This run uses the IHP SG13G2 PDK with a modified .lib file. The gates' delay, capacitance and power values were changed, so the results differ from those of the original IHP SG13G2. The other PDK files (.lef, .gds, wire RC) are unchanged.

--- src/rtl/uart_receiver.sv ---
// UART receive path: two-flop synchroniser, mid-bit sampling FSM and a
// valid/ack holding register carrying parity, framing and overrun flags.
module uart_receiver #(
   parameter int CLOCK_DIVISOR_WIDTH = 24
) (
   input  logic                           clk,
   input  logic                           rst,
   input  logic                           rx,
   input  logic [1:0]                     dataBits,
   input  logic                           hasParity,
   input  logic [1:0]                     parityMode,
   input  logic                           extraStopBit,
   input  logic [CLOCK_DIVISOR_WIDTH-1:0] clockDivisor,
   output logic [7:0]                     data,
   output logic                           valid,
   input  logic                           ack,
   output logic                           parityError,
   output logic                           framingError,
   output logic                           overrun,
   output logic                           busy
);
   localparam int CW = CLOCK_DIVISOR_WIDTH + 3;

   typedef enum logic [2:0] {
      IDLE, START, DATA, PAR, STOP1, STOP2, DONE, BREAKWAIT
   } state_t;

   state_t                         state, state_next;
   logic                           rx_meta, rxs;
   logic [CW-1:0]                  cnt, cnt_next;
   logic [2:0]                     bit_idx, bit_idx_next;
   logic [7:0]                     shreg, shreg_next;
   logic                           par_err, par_err_next;
   logic                           frm_err, frm_err_next;
   logic [1:0]                     cfg_bits, cfg_mode;
   logic                           cfg_par, cfg_stop2;
   logic [CLOCK_DIVISOR_WIDTH-1:0] cfg_div;
   logic                           tick, exp_par;
   logic [CW-1:0]                  period_m1, half_m1;
   logic [2:0]                     last_idx;

   // Counter holds cycles-remaining minus one: P-1 = 4d+1, H-1 = 2d.
   assign period_m1 = {1'b0, cfg_div, 2'b01};
   assign half_m1   = {2'b00, clockDivisor, 1'b0};
   assign last_idx  = {1'b0, cfg_bits} + 3'd4;
   assign tick      = (cnt == '0);
   assign busy      = (state != IDLE);

   always_ff @(posedge clk) begin
      if (rst) begin
         state     <= IDLE;
         rx_meta   <= 1'b1;
         rxs       <= 1'b1;
         cnt       <= '0;
         bit_idx   <= '0;
         shreg     <= '0;
         par_err   <= 1'b0;
         frm_err   <= 1'b0;
         cfg_bits  <= '0;
         cfg_par   <= 1'b0;
         cfg_mode  <= '0;
         cfg_stop2 <= 1'b0;
         cfg_div   <= '0;
      end else begin
         rx_meta <= rx;
         rxs     <= rx_meta;
         state   <= state_next;
         cnt     <= cnt_next;
         bit_idx <= bit_idx_next;
         shreg   <= shreg_next;
         par_err <= par_err_next;
         frm_err <= frm_err_next;
         // Tracks the inputs while idle, so it freezes on the cycle the frame starts.
         if (state == IDLE) begin
            cfg_bits  <= dataBits;
            cfg_par   <= hasParity;
            cfg_mode  <= parityMode;
            cfg_stop2 <= extraStopBit;
            cfg_div   <= clockDivisor;
         end
      end
   end

   always_comb begin
      state_next   = state;
      cnt_next     = cnt;
      bit_idx_next = bit_idx;
      shreg_next   = shreg;
      par_err_next = par_err;
      frm_err_next = frm_err;
      exp_par      = 1'b0;
      unique case (cfg_mode)
         2'b00:   exp_par = 1'b0;
         2'b11:   exp_par = 1'b1;
         2'b10:   exp_par = ^shreg;
         default: exp_par = ~^shreg;
      endcase
      if (state != IDLE && state != DONE && state != BREAKWAIT && !tick)
         cnt_next = cnt - 1'b1;
      case (state)
         IDLE: if (!rxs) begin
            state_next   = START;
            cnt_next     = half_m1;
            shreg_next   = '0;
            bit_idx_next = '0;
            par_err_next = 1'b0;
            frm_err_next = 1'b0;
         end
         START: if (tick) begin
            if (rxs) state_next = IDLE;
            else begin
               state_next   = DATA;
               cnt_next     = period_m1;
               bit_idx_next = '0;
            end
         end
         DATA: if (tick) begin
            shreg_next[bit_idx] = rxs;
            cnt_next            = period_m1;
            if (bit_idx == last_idx) state_next = cfg_par ? PAR : STOP1;
            else bit_idx_next = bit_idx + 3'd1;
         end
         PAR: if (tick) begin
            if (rxs != exp_par) par_err_next = 1'b1;
            cnt_next   = period_m1;
            state_next = STOP1;
         end
         STOP1: if (tick) begin
            if (!rxs) frm_err_next = 1'b1;
            cnt_next   = period_m1;
            state_next = cfg_stop2 ? STOP2 : DONE;
         end
         STOP2: if (tick) begin
            if (!rxs) frm_err_next = 1'b1;
            state_next = DONE;
         end
         // A line still low here is a break, not a new start bit.
         DONE:      state_next = rxs ? IDLE : BREAKWAIT;
         BREAKWAIT: if (rxs) state_next = IDLE;
         default:   state_next = IDLE;
      endcase
   end

   // valid/ack: valid rises with a completed frame and holds data and flags
   // until a cycle with valid & ack; a frame completing in that same cycle wins.
   always_ff @(posedge clk) begin
      if (rst) begin
         data         <= '0;
         valid        <= 1'b0;
         parityError  <= 1'b0;
         framingError <= 1'b0;
         overrun      <= 1'b0;
      end else if (state == DONE) begin
         data         <= shreg;
         parityError  <= par_err;
         framingError <= frm_err;
         overrun      <= valid & ~ack;
         valid        <= 1'b1;
      end else if (valid && ack) begin
         valid        <= 1'b0;
         parityError  <= 1'b0;
         framingError <= 1'b0;
         overrun      <= 1'b0;
      end
   end
endmodule
--- config.mk ---
export PLATFORM = ihp-sg13g2
export DESIGN_NAME = uart_receiver
export DESIGN_NICKNAME = d
export VERILOG_FILES = /design/src/rtl/uart_receiver.sv
export SDC_FILE = /design/constraint.sdc
export NUM_CORES = 1
export LEC_CHECK = 0
export BUFFER_PORTS_ARGS = -buffer_cell sg13g2_buf_2
export CAP_MARGIN = 0
export CORE_AREA = 17 17 117 170
export DETAILED_ROUTE_END_ITERATION = 10
export DIE_AREA = 0 0 134 187
export GPL_ROUTABILITY_DRIVEN = 0
export LIB_FILES = /design/modified/sg13g2_stdcell_typ_1p20V_25C.lib
export PLACE_DENSITY_LB_ADDON = 0.08
export SLEW_MARGIN = 20
export SYNTH_ARGS = -nofsm -noshare
export SYNTH_HDL_FRONTEND = slang
export SYNTH_SLANG_ARGS = --single-unit
--- constraint.sdc ---
create_clock -name clk -period 2.28 [get_ports clk]
set_input_delay 0.342 -clock clk [delete_from_list [all_inputs] [get_ports clk]]
set_output_delay 0.342 -clock clk [all_outputs]
set_load 0.03 [all_outputs]
--- ihp-sg13g2_excerpts/config.mk ---
# Excerpt of ihp-sg13g2/config.mk
# A value set with ?= is a default, which the design's own settings replace.
export DONT_USE_CELLS += \
sg13g2_lgcp_1 \
sg13g2_sighold \
sg13g2_slgcp_1 \
sg13g2_dfrbp_2
export IO_PLACER_V ?= Metal2
export IO_PLACER_H ?= Metal3
export CORE_MARGIN ?= 17.5
export PLACE_DENSITY ?= 0.65
export MIN_ROUTING_LAYER    ?= Metal2
export MAX_ROUTING_LAYER    ?= Metal5
--- ihp-sg13g2_excerpts/tech.lef ---
# Excerpt of ihp-sg13g2/lef/sg13g2_tech.lef
LAYER Metal2
  TYPE ROUTING ;
  DIRECTION VERTICAL ;
  PITCH 0.48 ;
  WIDTH 0.20 ;
END Metal2
LAYER Metal3
  TYPE ROUTING ;
  DIRECTION HORIZONTAL ;
  PITCH 0.42 ;
  WIDTH 0.20 ;
END Metal3
LAYER Metal4
  TYPE ROUTING ;
  DIRECTION VERTICAL ;
  PITCH 0.48 ;
  WIDTH 0.20 ;
END Metal4
LAYER Metal5
  TYPE ROUTING ;
  DIRECTION HORIZONTAL ;
  PITCH 0.42 ;
  WIDTH 0.20 ;
END Metal5
# Excerpt of ihp-sg13g2/lef/sg13g2_stdcell.lef
SITE CoreSite
  CLASS CORE ;
  SIZE 0.48 BY 3.78 ;
END CoreSite
--- ihp-sg13g2_excerpts/setRC.tcl ---
# Excerpt of ihp-sg13g2/setRC.tcl
# Resistance in kohm and capacitance in pF, per um of wire. Final timing uses extracted values instead.
set_layer_rc -layer Metal2 -resistance 2.53519E-03 -capacitance 1.69121E-04
set_layer_rc -layer Metal3 -resistance 1.54329E-03 -capacitance 1.82832E-04
set_layer_rc -layer Metal4 -resistance 6.31424E-04 -capacitance 1.66454E-04
set_layer_rc -layer Metal5 -resistance 6.84051E-04 -capacitance 8.57431E-05
set_wire_rc -signal -resistance 2.07259E-03 -capacitance 1.73072E-04
set_wire_rc -clock -resistance 2.48603E-03 -capacitance 1.44812E-04
--- ihp-sg13g2_excerpts/modified/cells.lib ---
/* modified .lib: these are not the original PDK's values */
/* An excerpt, not the whole library; the values are the modified ones that the flow read. It holds,
   for a selection of cell families, the type with the most instances after synthesis of run 1. It
   also covers part of the worst setup path after synthesis of run 1. Some of that path's arcs have
   their delay table, with only the index points near the path's slews and loads. Of an arc's
   conditions, only those that set its delay on the path are kept. Further tables are examples, with
   their first few index points only. Everything else is left out. */
/* /design/modified/sg13g2_stdcell_typ_1p20V_25C.lib (modified) */
library (sg13g2_stdcell_typ_1p20V_25C) {
  delay_model : table_lookup;
  capacitive_load_unit (1,pf);
  leakage_power_unit : "1pW";
  time_unit : "1ns";
  voltage_unit : "1V";
  input_threshold_pct_fall : 50;
  input_threshold_pct_rise : 50;
  nom_voltage : 1.2;
  output_threshold_pct_fall : 50;
  output_threshold_pct_rise : 50;
  slew_lower_threshold_pct_fall : 20;
  slew_lower_threshold_pct_rise : 20;
  slew_upper_threshold_pct_fall : 80;
  slew_upper_threshold_pct_rise : 80;
  power_lut_template (POWER_7x7ds1) {
    variable_1 : input_transition_time;
    variable_2 : total_output_net_capacitance;
  }
  lu_table_template (TIMING_DELAY_7x7ds1) {
    variable_1 : input_net_transition;
    variable_2 : total_output_net_capacitance;
  }
  power_lut_template (passive_POWER_7x1ds1) {
    variable_1 : input_transition_time;
  }
  cell (sg13g2_a21oi_1) {
    area : 9.072;
    cell_leakage_power : 218.651;
    pin (Y) {
      direction : "output";
      function : "!((A1*A2)+B1)";
      max_capacitance : 0.3;
      timing () {
        related_pin : "A2";
        timing_sense : negative_unate;
        timing_type : combinational;
        cell_fall (TIMING_DELAY_7x7ds1) {
          index_1 ("0.0966, 0.174");
          index_2 ("0.001, 0.0234, 0.039");
          values ( \
            "0.0645474, 0.156269, 0.21371", \
            "0.0813958, 0.185051, 0.244805" \
          );
        }
      }
      internal_power () {
        related_pin : "B1";
        rise_power (POWER_7x7ds1) {
          index_1 ("0.0186, 0.0966, 0.174");
          index_2 ("0.001, 0.0234, 0.039");
          values ( \
            "0.00213864, 0.00256534, 0.00252598", \
            "0.00208195, 0.00232801, 0.00237381", \
            "0.00222881, 0.00225501, 0.00231175" \
          );
        }
      }
    }
    pin (A1) {
      direction : "input";
      capacitance : 0.0030742;
      rise_capacitance : 0.00304564;
      fall_capacitance : 0.00310276;
    }
    pin (A2) {
      direction : "input";
      capacitance : 0.00311048;
      rise_capacitance : 0.00315774;
      fall_capacitance : 0.00306322;
    }
    pin (B1) {
      direction : "input";
      capacitance : 0.00293586;
      rise_capacitance : 0.00300778;
      fall_capacitance : 0.00286395;
    }
  }
  cell (sg13g2_and2_1) {
    area : 9.072;
    cell_leakage_power : 188.526;
    pin (X) {
      direction : "output";
      function : "(A*B)";
      max_capacitance : 0.3;
    }
    pin (A) {
      direction : "input";
      capacitance : 0.00277139;
      rise_capacitance : 0.00277336;
      fall_capacitance : 0.00276941;
    }
    pin (B) {
      direction : "input";
      capacitance : 0.00276437;
      rise_capacitance : 0.00282256;
      fall_capacitance : 0.00270619;
    }
  }
  cell (sg13g2_and3_1) {
    area : 12.7008;
    pin (X) {
      direction : "output";
      function : "(A*B*C)";
      max_capacitance : 0.3;
      timing () {
        related_pin : "C";
        timing_sense : positive_unate;
        timing_type : combinational;
        cell_rise (TIMING_DELAY_7x7ds1) {
          index_1 ("0.174, 0.3294");
          index_2 ("0.001, 0.0234");
          values ( \
            "0.238335, 0.359187", \
            "0.287789, 0.413302" \
          );
        }
      }
    }
    pin (A) {
      direction : "input";
      capacitance : 0.00276393;
      rise_capacitance : 0.00275617;
      fall_capacitance : 0.00277168;
    }
    pin (B) {
      direction : "input";
      capacitance : 0.00274071;
      rise_capacitance : 0.00278662;
      fall_capacitance : 0.0026948;
    }
    pin (C) {
      direction : "input";
      capacitance : 0.0027495;
      rise_capacitance : 0.0028085;
      fall_capacitance : 0.0026905;
    }
  }
  cell (sg13g2_buf_1) {
    area : 7.2576;
    cell_leakage_power : 141.206;
    pin (X) {
      direction : "output";
      function : "A";
      max_capacitance : 0.3;
    }
    pin (A) {
      direction : "input";
      capacitance : 0.00239919;
      rise_capacitance : 0.00243029;
      fall_capacitance : 0.00236809;
    }
  }
  cell (sg13g2_buf_2) {
    area : 9.072;
    pin (X) {
      direction : "output";
      function : "A";
      max_capacitance : 0.6;
      timing () {
        related_pin : "A";
        timing_sense : positive_unate;
        timing_type : combinational;
        cell_fall (TIMING_DELAY_7x7ds1) {
          index_1 ("0.0186, 0.0966, 0.174, 0.3294");
          index_2 ("0.001, 0.0468, 0.078");
          values ( \
            "0.0677629, 0.13605, 0.175054", \
            "0.108035, 0.177765, 0.216863", \
            "0.134512, 0.206357, 0.245624", \
            "0.171866, 0.248992, 0.288195" \
          );
        }
      }
    }
    pin (A) {
      direction : "input";
      capacitance : 0.00277642;
      rise_capacitance : 0.00282278;
      fall_capacitance : 0.00273005;
    }
  }
  cell (sg13g2_dfrbpq_1) {
    area : 48.9888;
    cell_leakage_power : 1317.13;
    pin (Q) {
      direction : "output";
      function : "IQ";
      max_capacitance : 0.3;
      timing () {
        related_pin : "CLK";
        timing_sense : non_unate;
        timing_type : rising_edge;
        cell_fall (TIMING_DELAY_7x7ds1) {
          index_1 ("0.0186, 0.0966");
          index_2 ("0.001, 0.0234");
          values ( \
            "0.158914, 0.215392", \
            "0.197651, 0.254259" \
          );
        }
      }
    }
    pin (CLK) {
      direction : "input";
      capacitance : 0.00310204;
      rise_capacitance : 0.00332567;
      fall_capacitance : 0.00284114;
      internal_power () {
        rise_power (passive_POWER_7x1ds1) {
          index_1 ("0.0186, 0.0966");
          values ( \
            "0.0106049, 0.0102341" \
          );
        }
      }
    }
    pin (D) {
      direction : "input";
      capacitance : 0.00158997;
      rise_capacitance : 0.00157867;
      fall_capacitance : 0.00160129;
    }
    pin (RESET_B) {
      direction : "input";
      capacitance : 0.00569706;
      rise_capacitance : 0.00570818;
      fall_capacitance : 0.00568779;
    }
    ff (IQ,IQN) {
      clear : "RESET_B'";
      clocked_on : "CLK";
      next_state : "D";
    }
  }
  cell (sg13g2_inv_1) {
    area : 5.4432;
    cell_leakage_power : 95.1348;
    pin (Y) {
      direction : "output";
      function : "!(A)";
      max_capacitance : 0.3;
      timing () {
        related_pin : "A";
        timing_sense : negative_unate;
        timing_type : combinational;
        cell_rise (TIMING_DELAY_7x7ds1) {
          index_1 ("0.0186, 0.0966, 0.174");
          index_2 ("0.001, 0.0234, 0.039");
          values ( \
            "0.0269398, 0.111215, 0.167859", \
            "0.0521818, 0.166866, 0.225768", \
            "0.0647917, 0.210949, 0.27672" \
          );
        }
      }
    }
    pin (A) {
      direction : "input";
      capacitance : 0.00369901;
      rise_capacitance : 0.00376577;
      fall_capacitance : 0.00363227;
    }
  }
  cell (sg13g2_mux2_1) {
    area : 18.144;
    cell_leakage_power : 500.068;
    pin (X) {
      direction : "output";
      function : "(!S*A0)+(S*A1)";
      max_capacitance : 0.3;
      timing () {
        related_pin : "A0";
        timing_sense : positive_unate;
        timing_type : combinational;
        cell_rise (TIMING_DELAY_7x7ds1) {
          index_1 ("0.0186, 0.0966");
          index_2 ("0.001, 0.0234");
          values ( \
            "0.119754, 0.2268", \
            "0.173586, 0.281136" \
          );
        }
      }
    }
    pin (A0) {
      direction : "input";
      capacitance : 0.00314202;
      rise_capacitance : 0.00319;
      fall_capacitance : 0.00309403;
    }
    pin (A1) {
      direction : "input";
      capacitance : 0.00325961;
      rise_capacitance : 0.0033074;
      fall_capacitance : 0.00321182;
    }
    pin (S) {
      direction : "input";
      capacitance : 0.00570685;
      rise_capacitance : 0.00575915;
      fall_capacitance : 0.00565455;
    }
  }
  cell (sg13g2_nand2_1) {
    area : 7.2576;
    cell_leakage_power : 111.306;
    pin (Y) {
      direction : "output";
      function : "!(A*B)";
      max_capacitance : 0.3;
      internal_power () {
        related_pin : "B";
        rise_power (POWER_7x7ds1) {
          index_1 ("0.0186, 0.0966");
          index_2 ("0.001, 0.0234");
          values ( \
            "0.00184142, 0.0019807", \
            "0.00169741, 0.0018522" \
          );
        }
      }
    }
    pin (A) {
      direction : "input";
      capacitance : 0.00308795;
      rise_capacitance : 0.00313257;
      fall_capacitance : 0.00304332;
    }
    pin (B) {
      direction : "input";
      capacitance : 0.00318659;
      rise_capacitance : 0.00331275;
      fall_capacitance : 0.00306041;
    }
  }
  cell (sg13g2_nand4_1) {
    area : 10.8864;
    pin (Y) {
      direction : "output";
      function : "!(A*B*C*D)";
      max_capacitance : 0.3;
      timing () {
        related_pin : "C";
        timing_sense : negative_unate;
        timing_type : combinational;
        cell_fall (TIMING_DELAY_7x7ds1) {
          index_1 ("0.174, 0.3294");
          index_2 ("0.001, 0.0234, 0.039");
          values ( \
            "0.146088, 0.372672, 0.519778", \
            "0.177592, 0.428389, 0.580192" \
          );
        }
      }
    }
    pin (A) {
      direction : "input";
      capacitance : 0.003072;
      rise_capacitance : 0.00310564;
      fall_capacitance : 0.00303835;
    }
    pin (B) {
      direction : "input";
      capacitance : 0.00322106;
      rise_capacitance : 0.00332447;
      fall_capacitance : 0.00311765;
    }
    pin (C) {
      direction : "input";
      capacitance : 0.0032411;
      rise_capacitance : 0.00335811;
      fall_capacitance : 0.0031241;
    }
    pin (D) {
      direction : "input";
      capacitance : 0.00320929;
      rise_capacitance : 0.00333976;
      fall_capacitance : 0.00307884;
    }
  }
  cell (sg13g2_nor2_1) {
    area : 7.2576;
    cell_leakage_power : 179.944;
    pin (Y) {
      direction : "output";
      function : "!(A+B)";
      max_capacitance : 0.3;
    }
    pin (A) {
      direction : "input";
      capacitance : 0.00297987;
      rise_capacitance : 0.00295194;
      fall_capacitance : 0.0030078;
    }
    pin (B) {
      direction : "input";
      capacitance : 0.00286068;
      rise_capacitance : 0.00293291;
      fall_capacitance : 0.00278843;
    }
  }
  cell (sg13g2_nor4_2) {
    area : 21.7728;
    pin (Y) {
      direction : "output";
      function : "!(A+B+C+D)";
      max_capacitance : 0.6;
      timing () {
        related_pin : "C";
        timing_sense : negative_unate;
        timing_type : combinational;
        cell_rise (TIMING_DELAY_7x7ds1) {
          index_1 ("0.0186, 0.0966, 0.174");
          index_2 ("0.001, 0.0468, 0.078");
          values ( \
            "0.101553, 0.406822, 0.611552", \
            "0.127833, 0.435818, 0.641168", \
            "0.145499, 0.462778, 0.668393" \
          );
        }
      }
    }
    pin (A) {
      direction : "input";
      capacitance : 0.0056437;
      rise_capacitance : 0.0055785;
      fall_capacitance : 0.00570889;
    }
    pin (B) {
      direction : "input";
      capacitance : 0.00560282;
      rise_capacitance : 0.00558581;
      fall_capacitance : 0.00561981;
    }
    pin (C) {
      direction : "input";
      capacitance : 0.00555862;
      rise_capacitance : 0.00558615;
      fall_capacitance : 0.00553109;
    }
    pin (D) {
      direction : "input";
      capacitance : 0.00542329;
      rise_capacitance : 0.00560431;
      fall_capacitance : 0.00524227;
    }
  }
  cell (sg13g2_o21ai_1) {
    area : 9.072;
    cell_leakage_power : 259.612;
    pin (Y) {
      direction : "output";
      function : "!((A1+A2)*B1)";
      max_capacitance : 0.3;
      timing () {
        related_pin : "A1";
        timing_sense : negative_unate;
        timing_type : combinational;
        cell_rise (TIMING_DELAY_7x7ds1) {
          index_1 ("0.0186, 0.0966");
          index_2 ("0.001, 0.0234, 0.039");
          values ( \
            "0.082215, 0.275061, 0.40711", \
            "0.117278, 0.314919, 0.447317" \
          );
        }
      }
    }
    pin (A1) {
      direction : "input";
      capacitance : 0.00360756;
      rise_capacitance : 0.00370667;
      fall_capacitance : 0.00350844;
    }
    pin (A2) {
      direction : "input";
      capacitance : 0.00357444;
      rise_capacitance : 0.00377447;
      fall_capacitance : 0.00337442;
    }
    pin (B1) {
      direction : "input";
      capacitance : 0.0034343;
      rise_capacitance : 0.00353059;
      fall_capacitance : 0.00333801;
    }
  }
  cell (sg13g2_or2_1) {
    area : 9.072;
    cell_leakage_power : 147.066;
    pin (X) {
      direction : "output";
      function : "(A+B)";
      max_capacitance : 0.3;
      timing () {
        related_pin : "A";
        timing_sense : positive_unate;
        timing_type : combinational;
        cell_rise (TIMING_DELAY_7x7ds1) {
          index_1 ("0.0186, 0.0966, 0.174");
          index_2 ("0.001, 0.0234, 0.039");
          values ( \
            "0.0462207, 0.10032, 0.135935", \
            "0.0766949, 0.131223, 0.166881", \
            "0.0963475, 0.151588, 0.187213" \
          );
        }
      }
    }
    pin (A) {
      direction : "input";
      capacitance : 0.00311063;
      rise_capacitance : 0.00309872;
      fall_capacitance : 0.00312252;
    }
    pin (B) {
      direction : "input";
      capacitance : 0.00289437;
      rise_capacitance : 0.00295969;
      fall_capacitance : 0.00282904;
    }
  }
  cell (sg13g2_tiehi) {
    area : 7.2576;
    cell_leakage_power : 73.1633;
    pin (L_HI) {
      direction : "output";
      function : "1";
    }
  }
  cell (sg13g2_xnor2_1) {
    area : 14.5152;
    cell_leakage_power : 490.813;
    pin (Y) {
      direction : "output";
      function : "!(A^B)";
      max_capacitance : 0.3;
      timing () {
        related_pin : "B";
        timing_sense : positive_unate;
        timing_type : combinational;
        when : "A";
        cell_rise (TIMING_DELAY_7x7ds1) {
          index_1 ("0.0186, 0.0966");
          index_2 ("0.001, 0.0234");
          values ( \
            "0.100746, 0.199646", \
            "0.14849, 0.24962" \
          );
        }
      }
    }
    pin (A) {
      direction : "input";
      capacitance : 0.00567801;
      rise_capacitance : 0.00571153;
      fall_capacitance : 0.00564449;
    }
    pin (B) {
      direction : "input";
      capacitance : 0.00513919;
      rise_capacitance : 0.00516071;
      fall_capacitance : 0.00511768;
    }
  }
}
The following results are with the modified .lib, not the original.
# The excerpt's cells in the synthesized netlist of run 1
[synth_cells_by_type]
columns = ["cell_type", "count", "area_um2"]
rows = [
  ["nand2_1", 109, 791.1],
  ["a21oi_1", 90, 816.5],
  ["dfrbpq_1", 87, 4262.0],
  ["o21ai_1", 47, 426.4],
  ["buf_1", 29, 210.5],
  ["nor2_1", 25, 181.4],
  ["xnor2_1", 16, 232.2],
  ["inv_1", 15, 81.6],
  ["buf_2", 9, 81.6],
  ["or2_1", 8, 72.6],
  ["mux2_1", 6, 108.9],
  ["and2_1", 6, 54.4],
  ["nor4_2", 5, 108.9],
  ["nand4_1", 5, 54.4],
  ["and3_1", 4, 50.8],
  ["tiehi", 1, 7.3],
  ["other types (17)", 100, 1117.1],
  ["total", 562, 8657.7],
]

# Worst setup path after synthesis of run 1, arc by arc
# No wires, ideal clock.
[synth_launch]
kind = "register -> register"
launch_clk_at_ns = 0.0000
[synth_arcs]
columns = ["cell_type", "pins", "edges", "in_slew_ns", "load_cap_pF", "arc_delay_ns", "t_out_ns"]
rows = [
  ["dfrbpq_1", "CLK -> Q", "rise -> fall", 0.0000, 0.0172, 0.1906, 0.1906],
  ["nor4_2", "B -> Y", "fall -> rise", 0.0628, 0.0161, 0.2350, 0.4256],
  ["nand4_1", "C -> Y", "rise -> fall", 0.2181, 0.0027, 0.1731, 0.5986],
  ["buf_2", "A -> X", "fall -> fall", 0.1068, 0.0233, 0.1456, 0.7442],
  ["nor4_2", "C -> Y", "fall -> rise", 0.0556, 0.0148, 0.2066, 0.9508],
  ["and3_1", "C -> X", "rise -> rise", 0.2070, 0.0089, 0.2916, 1.2424],
  ["xnor2_1", "B -> Y", "rise -> rise", 0.0886, 0.0032, 0.1533, 1.3958],
  ["a21oi_1", "A2 -> Y", "rise -> fall", 0.1000, 0.0016, 0.0678, 1.4635],
]
[synth_capture]
arrival_ns = 1.4635
t_required_ns = 2.1525
setup_slack_ns = 0.6890

The following results are with the modified .lib, not the original.
==> impl_metrics.ini, run 1 <==
[global_route]
grt_pass1_wl_um = 26000
grt.total_usage = 0.0931
grt_overflow_total = 0
grt_max_degree = 17
grt_pass1_vias = 4231
grt_antenna_before_repair = 0

[finish]
area_growth_pct = 20.9
final.fill_count = 722
num-nets-final = 751
n_antenna_cell = 0
drive_gt1_frac = 0.104
fin_cells = 724

[clocking]
cts-buffers-inserted = 17
clock_latency_ns = 0.35
cts.path.max_buffers = 2
cts_root_buffer = buf_8
cts_hold_buf = 0
cts.sinks = 87
h-tree-depth = 4
ctsResizeCount = 0
cts_setup_buffers = 0
cts_tree = done
clk_pin_slew_ns = 0.03

[yosys]
synthMuxAreaShare = 0.0126
synth_seq_cells = 87
yosysMostFrequentCell = nand2_1
yosysWarningCount = 1
synth_xor_area_frac = 0.0335
synth_top_area_cell = dfrbpq_1
syn_inst = 562
synth_compound_area_frac = 0.178
ys.flop_type = dfrbpq_1
synthTopCellsByCount = nand2_1, a21oi_1, dfrbpq_1
synth.avg_cell_area_um2 = 15.4
ys_seq_area_frac = 0.492
synth_comb_area_leader = simple AND/OR/NAND/NOR gates
synth_cell_types = 33
yosysTopAreaCellShare = 0.492
syn_area_mm2 = 0.00866
synthTopCellsByArea = dfrbpq_1, a21oi_1, nand2_1
synthSimpleGateAreaFrac = 0.229

[power]
p_seq_frac = 0.568
comb_power_share = 0.101
power_density_mw_per_mm2 = 357
peakVddDrop_uv = 5370
power.internal_mw = 2.93
cellLeakagePower_nw = 482
power.total_mw = 3.74
swShare = 0.215
p_switching_mw = 0.805
power_frac_clock = 0.331

[detailed_routing]
drc = 0
ant_nets = 0
route.metal4.wl_um = 1030
top_layer_used = Metal5
drtIter0Drc = 258
route.metal3.wl_um = 5950
vias = 4243
wl_metal2_um = 9300
wl_per_cell_um = 22.5
drt-total-wl_um = 16300
drt-vias-per-instance = 5.86
drt_pass1_iterations = 5

[floorplan]
tap_cells = 0
core_mm2 = 0.0146
initial_core_util = 0.591
die_x_um = 134
fp.dieH_um = 187
top_level_ports = 47
rows = 39
die-area_mm2 = 0.0251

[min_path]
min_path_type = input port to register

[timing]
rsz0062_at_grt = no
setup_slack_ns = 0.281
fin_skew_ns = 0.00654
setup_viol = 0
slew_headroom = 0.842
tns_ns = 0
fanout_violations = 1
min_period_ns = 2.00
slew_viol_final = 0
tightest_slew_ns = 0.396
finalCritPeriodShare = 0.877
hold_viol_final = 0
clock.fmax_ghz = 0.500

[run_status]
violations = fanout limit
status = finished, violations left

[critical_path]
worst_setup_path_end_kind = register
arrival_ns = 2.21
startpoint_type = register
cp_max_fo = 8
worstPathRequired_ns = 2.49
crit_type = register to register

[placement]
portBuffers = 46
pre_cts_ws_ns = 0.344
dp_cells = 698
hpwl_um = 13000

[job]
maxCapViolations = 0
## flip-flops by register name, indices dropped and copies added, names as in the netlist
register      flops
framingError      1
cnt              27
state             3
cfg_div          24
rx_meta           1
data              8
parityError       1
cfg_mode          2
overrun           1
shreg             8
cfg_stop2         1
bit_idx           3
par_err           1
cfg_par           1
valid             1
cfg_bits          2
rxs               1
frm_err           1
## final timing paths
| path | cells past startpoint | slack [ns] | to | start |
|---|---|---|---|---|
| setup / recovery | 8 | 0.28 | shreg[1]$_SDFFE_PP0P_ | cnt[16]$_SDFF_PP0_ |
| hold / removal | 2 | 0.16 | rx_meta$_SDFF_PP1_ | rx |
| setup reg to reg | 8 | 0.28 | shreg[1]$_SDFFE_PP0P_ | cnt[16]$_SDFF_PP0_ |
| hold reg to reg | 1 | 0.28 | rxs$_SDFF_PP1_ | rx_meta$_SDFF_PP1_ |
## cells by family (layout without fill, tap and decap cells)
kind of cell    Yosys count  count (layout)
buf+inv                  59             135
compound gates          162             162
simple gates            227             227
xor+xnor                 20              20
mux                       6               6
other cells               1              87
flops                    87              87
## stage by stage
stage          cell area, um2  utilization  hold slack, ns
2_1_floorplan            9280            -           0.266
3_3_place_gp             9670        0.660           0.272
3_5_place_dp             9670        0.660           0.274
4_1_cts                 10500        0.714           0.141
5_1_grt                 10500        0.714           0.130
6_report                10500        0.714           0.160
## worst max-delay path, stage by stage (launching register included)
cell and delay [ns]:
dfrbpq_1 0.21, nor3_1 0.25, nand4_1 0.31, nor3_2 0.14, buf_1 0.22, buf_1 0.22, a21oi_1 0.25, o21ai_1 0.20
o21ai_1 0.08
## per-layer routing
layer	up-vias	global-route usage
Metal5	-	0
Metal4	2	0.00715
Metal3	136	0.119
Metal2	1865	0.265
Metal1	2240	-
## layout by cell type (no fill, tap or decap), drive strengths merged
master	count
or3	3
nor2b	10
nand2	110
dfrbpq	87
nand3	12
and4	1
nand4	5
a221oi	5
xnor2	16
xor2	4
o21ai	47
nand2b	11
inv	25
nor4	15
buf	110
a21oi	90
nor3	14
and2	6
nor2	25
mux2	6
nand3b	3
a22oi	16
a21o	4
tiehi	87
and3	4
or2	8
## power groups by stage
stage / registers, mW / logic, mW / clock network, mW
detailed placement: 2.14 / 0.370 / 0
floorplan: 2.13 / 0.291 / 0
finish: 2.12 / 0.377 / 1.24
global placement: 2.14 / 0.360 / 0
CTS: 2.12 / 0.374 / 1.26
global route: 2.13 / 0.423 / 1.32
## final cells by class
class / instances / area, um2 / area share
clock buffers: 17 / 749 / 0.0716
clock inverters: 9 / 49.0 / 0.00468
inverters: 16 / 88.9 / 0.00850
multi-input cells: 415 / 3930 / 0.375
flip-flops and latches: 87 / 4260 / 0.407
tie cells: 87 / 631 / 0.0603
repair buffers: 93 / 758 / 0.0725
Power figures use the tool's default switching activity.
==> run 2: changes to the inputs <==
--- a/config.mk
+++ b/config.mk
@@ -5,6 +5,7 @@
 export SDC_FILE = /design/constraint.sdc
 export NUM_CORES = 1
 export LEC_CHECK = 0
+export ABC_CLOCK_PERIOD_IN_PS = 2280
 export BUFFER_PORTS_ARGS = -buffer_cell sg13g2_buf_2
 export CAP_MARGIN = 0
 export CORE_AREA = 17 17 117 170
@@ -12,7 +13,7 @@
 export DIE_AREA = 0 0 134 187
 export GPL_ROUTABILITY_DRIVEN = 0
 export LIB_FILES = /design/modified/sg13g2_stdcell_typ_1p20V_25C.lib
-export PLACE_DENSITY_LB_ADDON = 0.08
+export PLACE_DENSITY = 0.79
 export SLEW_MARGIN = 20
 export SYNTH_ARGS = -nofsm -noshare
 export SYNTH_HDL_FRONTEND = slang
The following results are with the modified .lib, not the original.
==> impl_metrics.ini, run 2 (synthesized netlist as in run 1, its figures left out) <==
[run_status]
status = finished, violations left
violations = fanout limit

[clocking]
cts_tree = done
h-tree-depth = 4
cts-buffers-inserted = 17
cts_hold_buf = 0
cts_root_buffer = buf_8
clk_pin_slew_ns = 0.03
cts.sinks = 87
clock_latency_ns = 0.35
ctsResizeCount = 0
cts_setup_buffers = 0
cts.path.max_buffers = 2

[power]
comb_power_share = 0.101
p_switching_mw = 0.806
power_density_mw_per_mm2 = 357
swShare = 0.216
p_seq_frac = 0.568
power.total_mw = 3.74
power.internal_mw = 2.93
peakVddDrop_uv = 8930
cellLeakagePower_nw = 487
power_frac_clock = 0.331

[global_route]
grt_pass1_wl_um = 26300
grt.total_usage = 0.0932
grt_pass1_vias = 4225
grt_overflow_total = 0
grt_max_degree = 17
grt_antenna_before_repair = 0

[min_path]
min_path_type = input port to register
min_to = rx_meta$_SDFF_PP1_
hold-path-cell-count = 2
worstHoldStart = rx

[detailed_routing]
wl_per_cell_um = 22.3
wl_metal2_um = 9630
top_layer_used = Metal5
drc = 0
route.metal3.wl_um = 5610
drt-total-wl_um = 16100
vias = 4296
drt-vias-per-instance = 5.93
drtIter0Drc = 243
drt_pass1_iterations = 4
ant_nets = 0
route.metal4.wl_um = 903

[finish]
area_growth_pct = 21.0
layout.area.seq_mm2 = 0.00426
regMostFlops = cnt
drive_gt1_frac = 0.103
largest_reg_flops = 27
multi_input_comb_area_mm2 = 0.00393
final.fill_count = 696
num-nets-final = 752
final_cell_mix = nand2_1, a21oi_1, dfrbpq_1, tiehi, buf_1
top_regs = cnt x27, cfg_div x24
n_antenna_cell = 0
layout_commonest_cell = nand2_1

[timing]
clock.fmax_ghz = 0.499
fin_skew_ns = 0.00749
setup_viol = 0
rsz0062_at_grt = no
holdWs_ns = 0.162
hold_viol_final = 0
slew_viol_final = 0
finalCritPeriodShare = 0.878
min_period_ns = 2.00
tightest_slew_ns = 0.450
tns_ns = 0
fanout_violations = 1
slew_headroom = 0.821

[floorplan]
core_mm2 = 0.0146
top_level_ports = 47
initial_core_util = 0.591
die-area_mm2 = 0.0251
rows = 39
tap_cells = 0
fp.dieH_um = 187
die_x_um = 134

[critical_path]
arrival_ns = 2.18
crit_type = register to register
startpoint_type = register
reg2reg_slack_ns = 0.28
worst_setup_path_end_kind = register
r2r_start = cnt[16]$_SDFF_PP0_
timing.rr.end = shreg[7]$_SDFFE_PP0P_
worstPathRequired_ns = 2.46
cp_max_fo = 6
rr_worst_depth = 7

[placement]
hpwl_um = 12700
portBuffers = 46

[job]
maxCapViolations = 0
run 2: cell types whose count changed in the layout (fill, tap and decap cells not counted):
| cell | change |
|---|---|
| buf_1 | +1 |
run 2: worst max-delay path, stage by stage, from the launching register on:
cell      delay, ns
dfrbpq_1       0.19
nor3_1         0.25
nand4_1        0.25
buf_1          0.19
nor3_2         0.18
buf_1          0.21
nand4_1        0.34
o21ai_1        0.24
run 2: power groups by stage:
stage / clock network (mW) / registers, mW / logic, mW
after floorplan: 0 / 2.13 / 0.291
after global placement: 0 / 2.14 / 0.356
after detailed placement: 0 / 2.14 / 0.367
after CTS: 1.26 / 2.12 / 0.371
after global routing: 1.31 / 2.13 / 0.423
final: 1.24 / 2.12 / 0.377
run 2: final cells by class:
type	instances	share of cell area
sequential	87	0.407
clock inverter	9	0.00468
clock buffer	17	0.0716
multi-input combinational	415	0.375
tie	87	0.0603
inverter	16	0.00849
timing repair buffer	94	0.0731
run 2: worst max path at each step:
stage                     slack (ns)               endpoint             startpoint  cells past startpoint
final                           0.28  shreg[7]$_SDFFE_PP0P_     cnt[16]$_SDFF_PP0_                      7
after global routing            0.16                   busy  state[1]$_SDFFE_PP0P_                      6
after CTS                       0.27                   busy  state[1]$_SDFFE_PP0P_                      6
after detailed placement        0.35  shreg[7]$_SDFFE_PP0P_     cnt[23]$_SDFF_PP0_                      7
after global placement          0.42  shreg[7]$_SDFFE_PP0P_     cnt[23]$_SDFF_PP0_                      7
after floorplan                 0.69     cnt[25]$_SDFF_PP0_     cnt[10]$_SDFF_PP0_                      7
run 2: metal layers:
layer,vias to the layer above,GRT usage
Metal5,-,0
Metal3,147,0.116
Metal1,2234,-
Metal2,1913,0.267
Metal4,2,0.0103
run 2: metrics by stage:
stage	utilization	area (um2)	instances	worst slack [ns]
2_1_floorplan	-	9280	648	0.689
3_3_place_gp	0.660	9670	699	0.417
3_5_place_dp	0.660	9670	699	0.352
4_1_cts	0.715	10500	725	0.275
5_1_grt	0.715	10500	725	0.158
6_report	0.715	10500	725	0.277
==> run 3: changes to the inputs <==
--- a/config.mk
+++ b/config.mk
@@ -8,12 +8,13 @@
 export ABC_CLOCK_PERIOD_IN_PS = 2280
 export BUFFER_PORTS_ARGS = -buffer_cell sg13g2_buf_2
 export CAP_MARGIN = 0
-export CORE_AREA = 17 17 117 170
+export CORE_AREA = 17 17 139 202
 export DETAILED_ROUTE_END_ITERATION = 10
-export DIE_AREA = 0 0 134 187
+export DIE_AREA = 0 0 156 219
 export GPL_ROUTABILITY_DRIVEN = 0
 export LIB_FILES = /design/modified/sg13g2_stdcell_typ_1p20V_25C.lib
-export PLACE_DENSITY = 0.79
+export PLACE_DENSITY = 0.57
+export SKIP_CTS_REPAIR_TIMING = 1
 export SLEW_MARGIN = 20
 export SYNTH_ARGS = -nofsm -noshare
 export SYNTH_HDL_FRONTEND = slang
The following results are with the modified .lib, not the original.
==> impl_metrics.ini, run 3 (synthesized netlist as in run 1, its figures left out) <==
[run_status]
status = finished, violations left
violations = fanout limit

[finish]
layout.area.seq_mm2 = 0.00426
final_cell_mix = nand2_1, a21oi_1, dfrbpq_1, tiehi, buf_1
area_growth_pct = 21.1
regMostFlops = cnt
multi_input_comb_area_mm2 = 0.00393
n_antenna_cell = 0
largest_reg_flops = 27
drive_gt1_frac = 0.103
final.fill_count = 1342
layout_commonest_cell = nand2_1
top_regs = cnt x27, cfg_div x24
num-nets-final = 754

[clocking]
cts_root_buffer = buf_8
cts-buffers-inserted = 17
cts.path.max_buffers = 2
cts.sinks = 87
clk_pin_slew_ns = 0.03
h-tree-depth = 4
clock_latency_ns = 0.35
cts_tree = done

[timing]
setup_viol = 0
min_period_ns = 1.94
tightest_slew_ns = 0.412
setup_slack_ns = 0.341
hold_viol_final = 0
fin_skew_ns = 0.0115
slew_viol_final = 0
tns_ns = 0
slew_headroom = 0.836
fanout_violations = 1
finalCritPeriodShare = 0.850
rsz0062_at_grt = no
clock.fmax_ghz = 0.516

[global_route]
grt_antenna_before_repair = 0
grt_overflow_total = 0
grt_pass1_wl_um = 26900
grt_max_degree = 17
grt_pass1_vias = 4145
grt.total_usage = 0.0693

[floorplan]
die-area_mm2 = 0.0342
core_mm2 = 0.0220
die_x_um = 156
initial_core_util = 0.393
fp.dieH_um = 219
top_level_ports = 47
tap_cells = 0
rows = 48

[detailed_routing]
drc = 0
wl_per_cell_um = 23.1
drt_pass1_iterations = 4
route.metal3.wl_um = 6110
ant_nets = 0
route.metal4.wl_um = 702
drt-vias-per-instance = 5.71
drtIter0Drc = 195
drt-total-wl_um = 16800
wl_metal2_um = 10000
vias = 4148

[job]
maxCapViolations = 0

[placement]
hpwl_um = 13400
pre_cts_ws_ns = 0.335
portBuffers = 46

[min_path]
min_path_type = input port to register

[power]
cellLeakagePower_nw = 1050
peakVddDrop_uv = 13500
power_density_mw_per_mm2 = 358

[critical_path]
worstPathRequired_ns = 2.48
arrival_ns = 2.14
crit_type = register to register
startpoint_type = register
cp_max_fo = 8
worst_setup_path_end_kind = register
-- run 3: critical path: stages, from the launching register on --
cell and delay (ns):
dfrbpq_1 0.21, nor4_2 0.23, nand4_1 0.35, nor3_2 0.28
and2_1 0.27, buf_1 0.24, a221oi_1 0.11, nor2_1 0.10
-- run 3: layer usage --
| metal | track usage | part of all wire | vias up |
|---|---|---|---|
| Metal5 | 0 | 0 | - |
| Metal4 | 0.000521 | 0.042 | 0 |
| Metal3 | 0.0911 | 0.36 | 92 |
| Metal2 | 0.196 | 0.59 | 1815 |
| Metal1 | - | - | 2241 |
-- run 3: report_power, final --
part | total, mW | internal, mW | switching, mW
sequential | 2.12 | 2.08 | 0.0456
combinational | 0.377 | 0.123 | 0.254
clock | 1.25 | 0.730 | 0.524
-- run 3: final timing paths --
| kind | start | slack [ns] | end | depth (start not counted) |
|---|---|---|---|---|
| hold / removal | rx | 0.16 | rx_meta$_SDFF_PP1_ | 2 |
| setup / recovery | cnt[23]$_SDFF_PP0_ | 0.34 | cnt[3]$_SDFF_PP0_ | 7 |
| setup reg to reg | cnt[23]$_SDFF_PP0_ | 0.34 | cnt[3]$_SDFF_PP0_ | 7 |
| hold reg to reg | rx_meta$_SDFF_PP1_ | 0.28 | rxs$_SDFF_PP1_ | 1 |
-- run 3: final cells by class --
type                    count  share of cell area
repair buffers             96              0.0744
clock buffers              17              0.0715
tie cells                  87              0.0602
inverters                  16             0.00848
flip-flops and latches     87               0.406
clock inverters             9             0.00467
multi-input cells         415               0.374
-- run 3: through the flow --
| step | power (mW) | std cells | hold WS (ns) | cell area (um2) | utilization |
|---|---|---|---|---|---|
| floorplan | 2.42 | 648 | 0.266 | 9280 | - |
| global placement | 2.51 | 701 | 0.276 | 9690 | 0.440 |
| detailed placement | 2.52 | 701 | 0.274 | 9690 | 0.440 |
| CTS | 3.79 | 727 | 0.144 | 10500 | 0.476 |
| global route | 3.91 | 727 | 0.111 | 10500 | 0.476 |
| finish | 3.76 | 727 | 0.158 | 10500 | 0.476 |
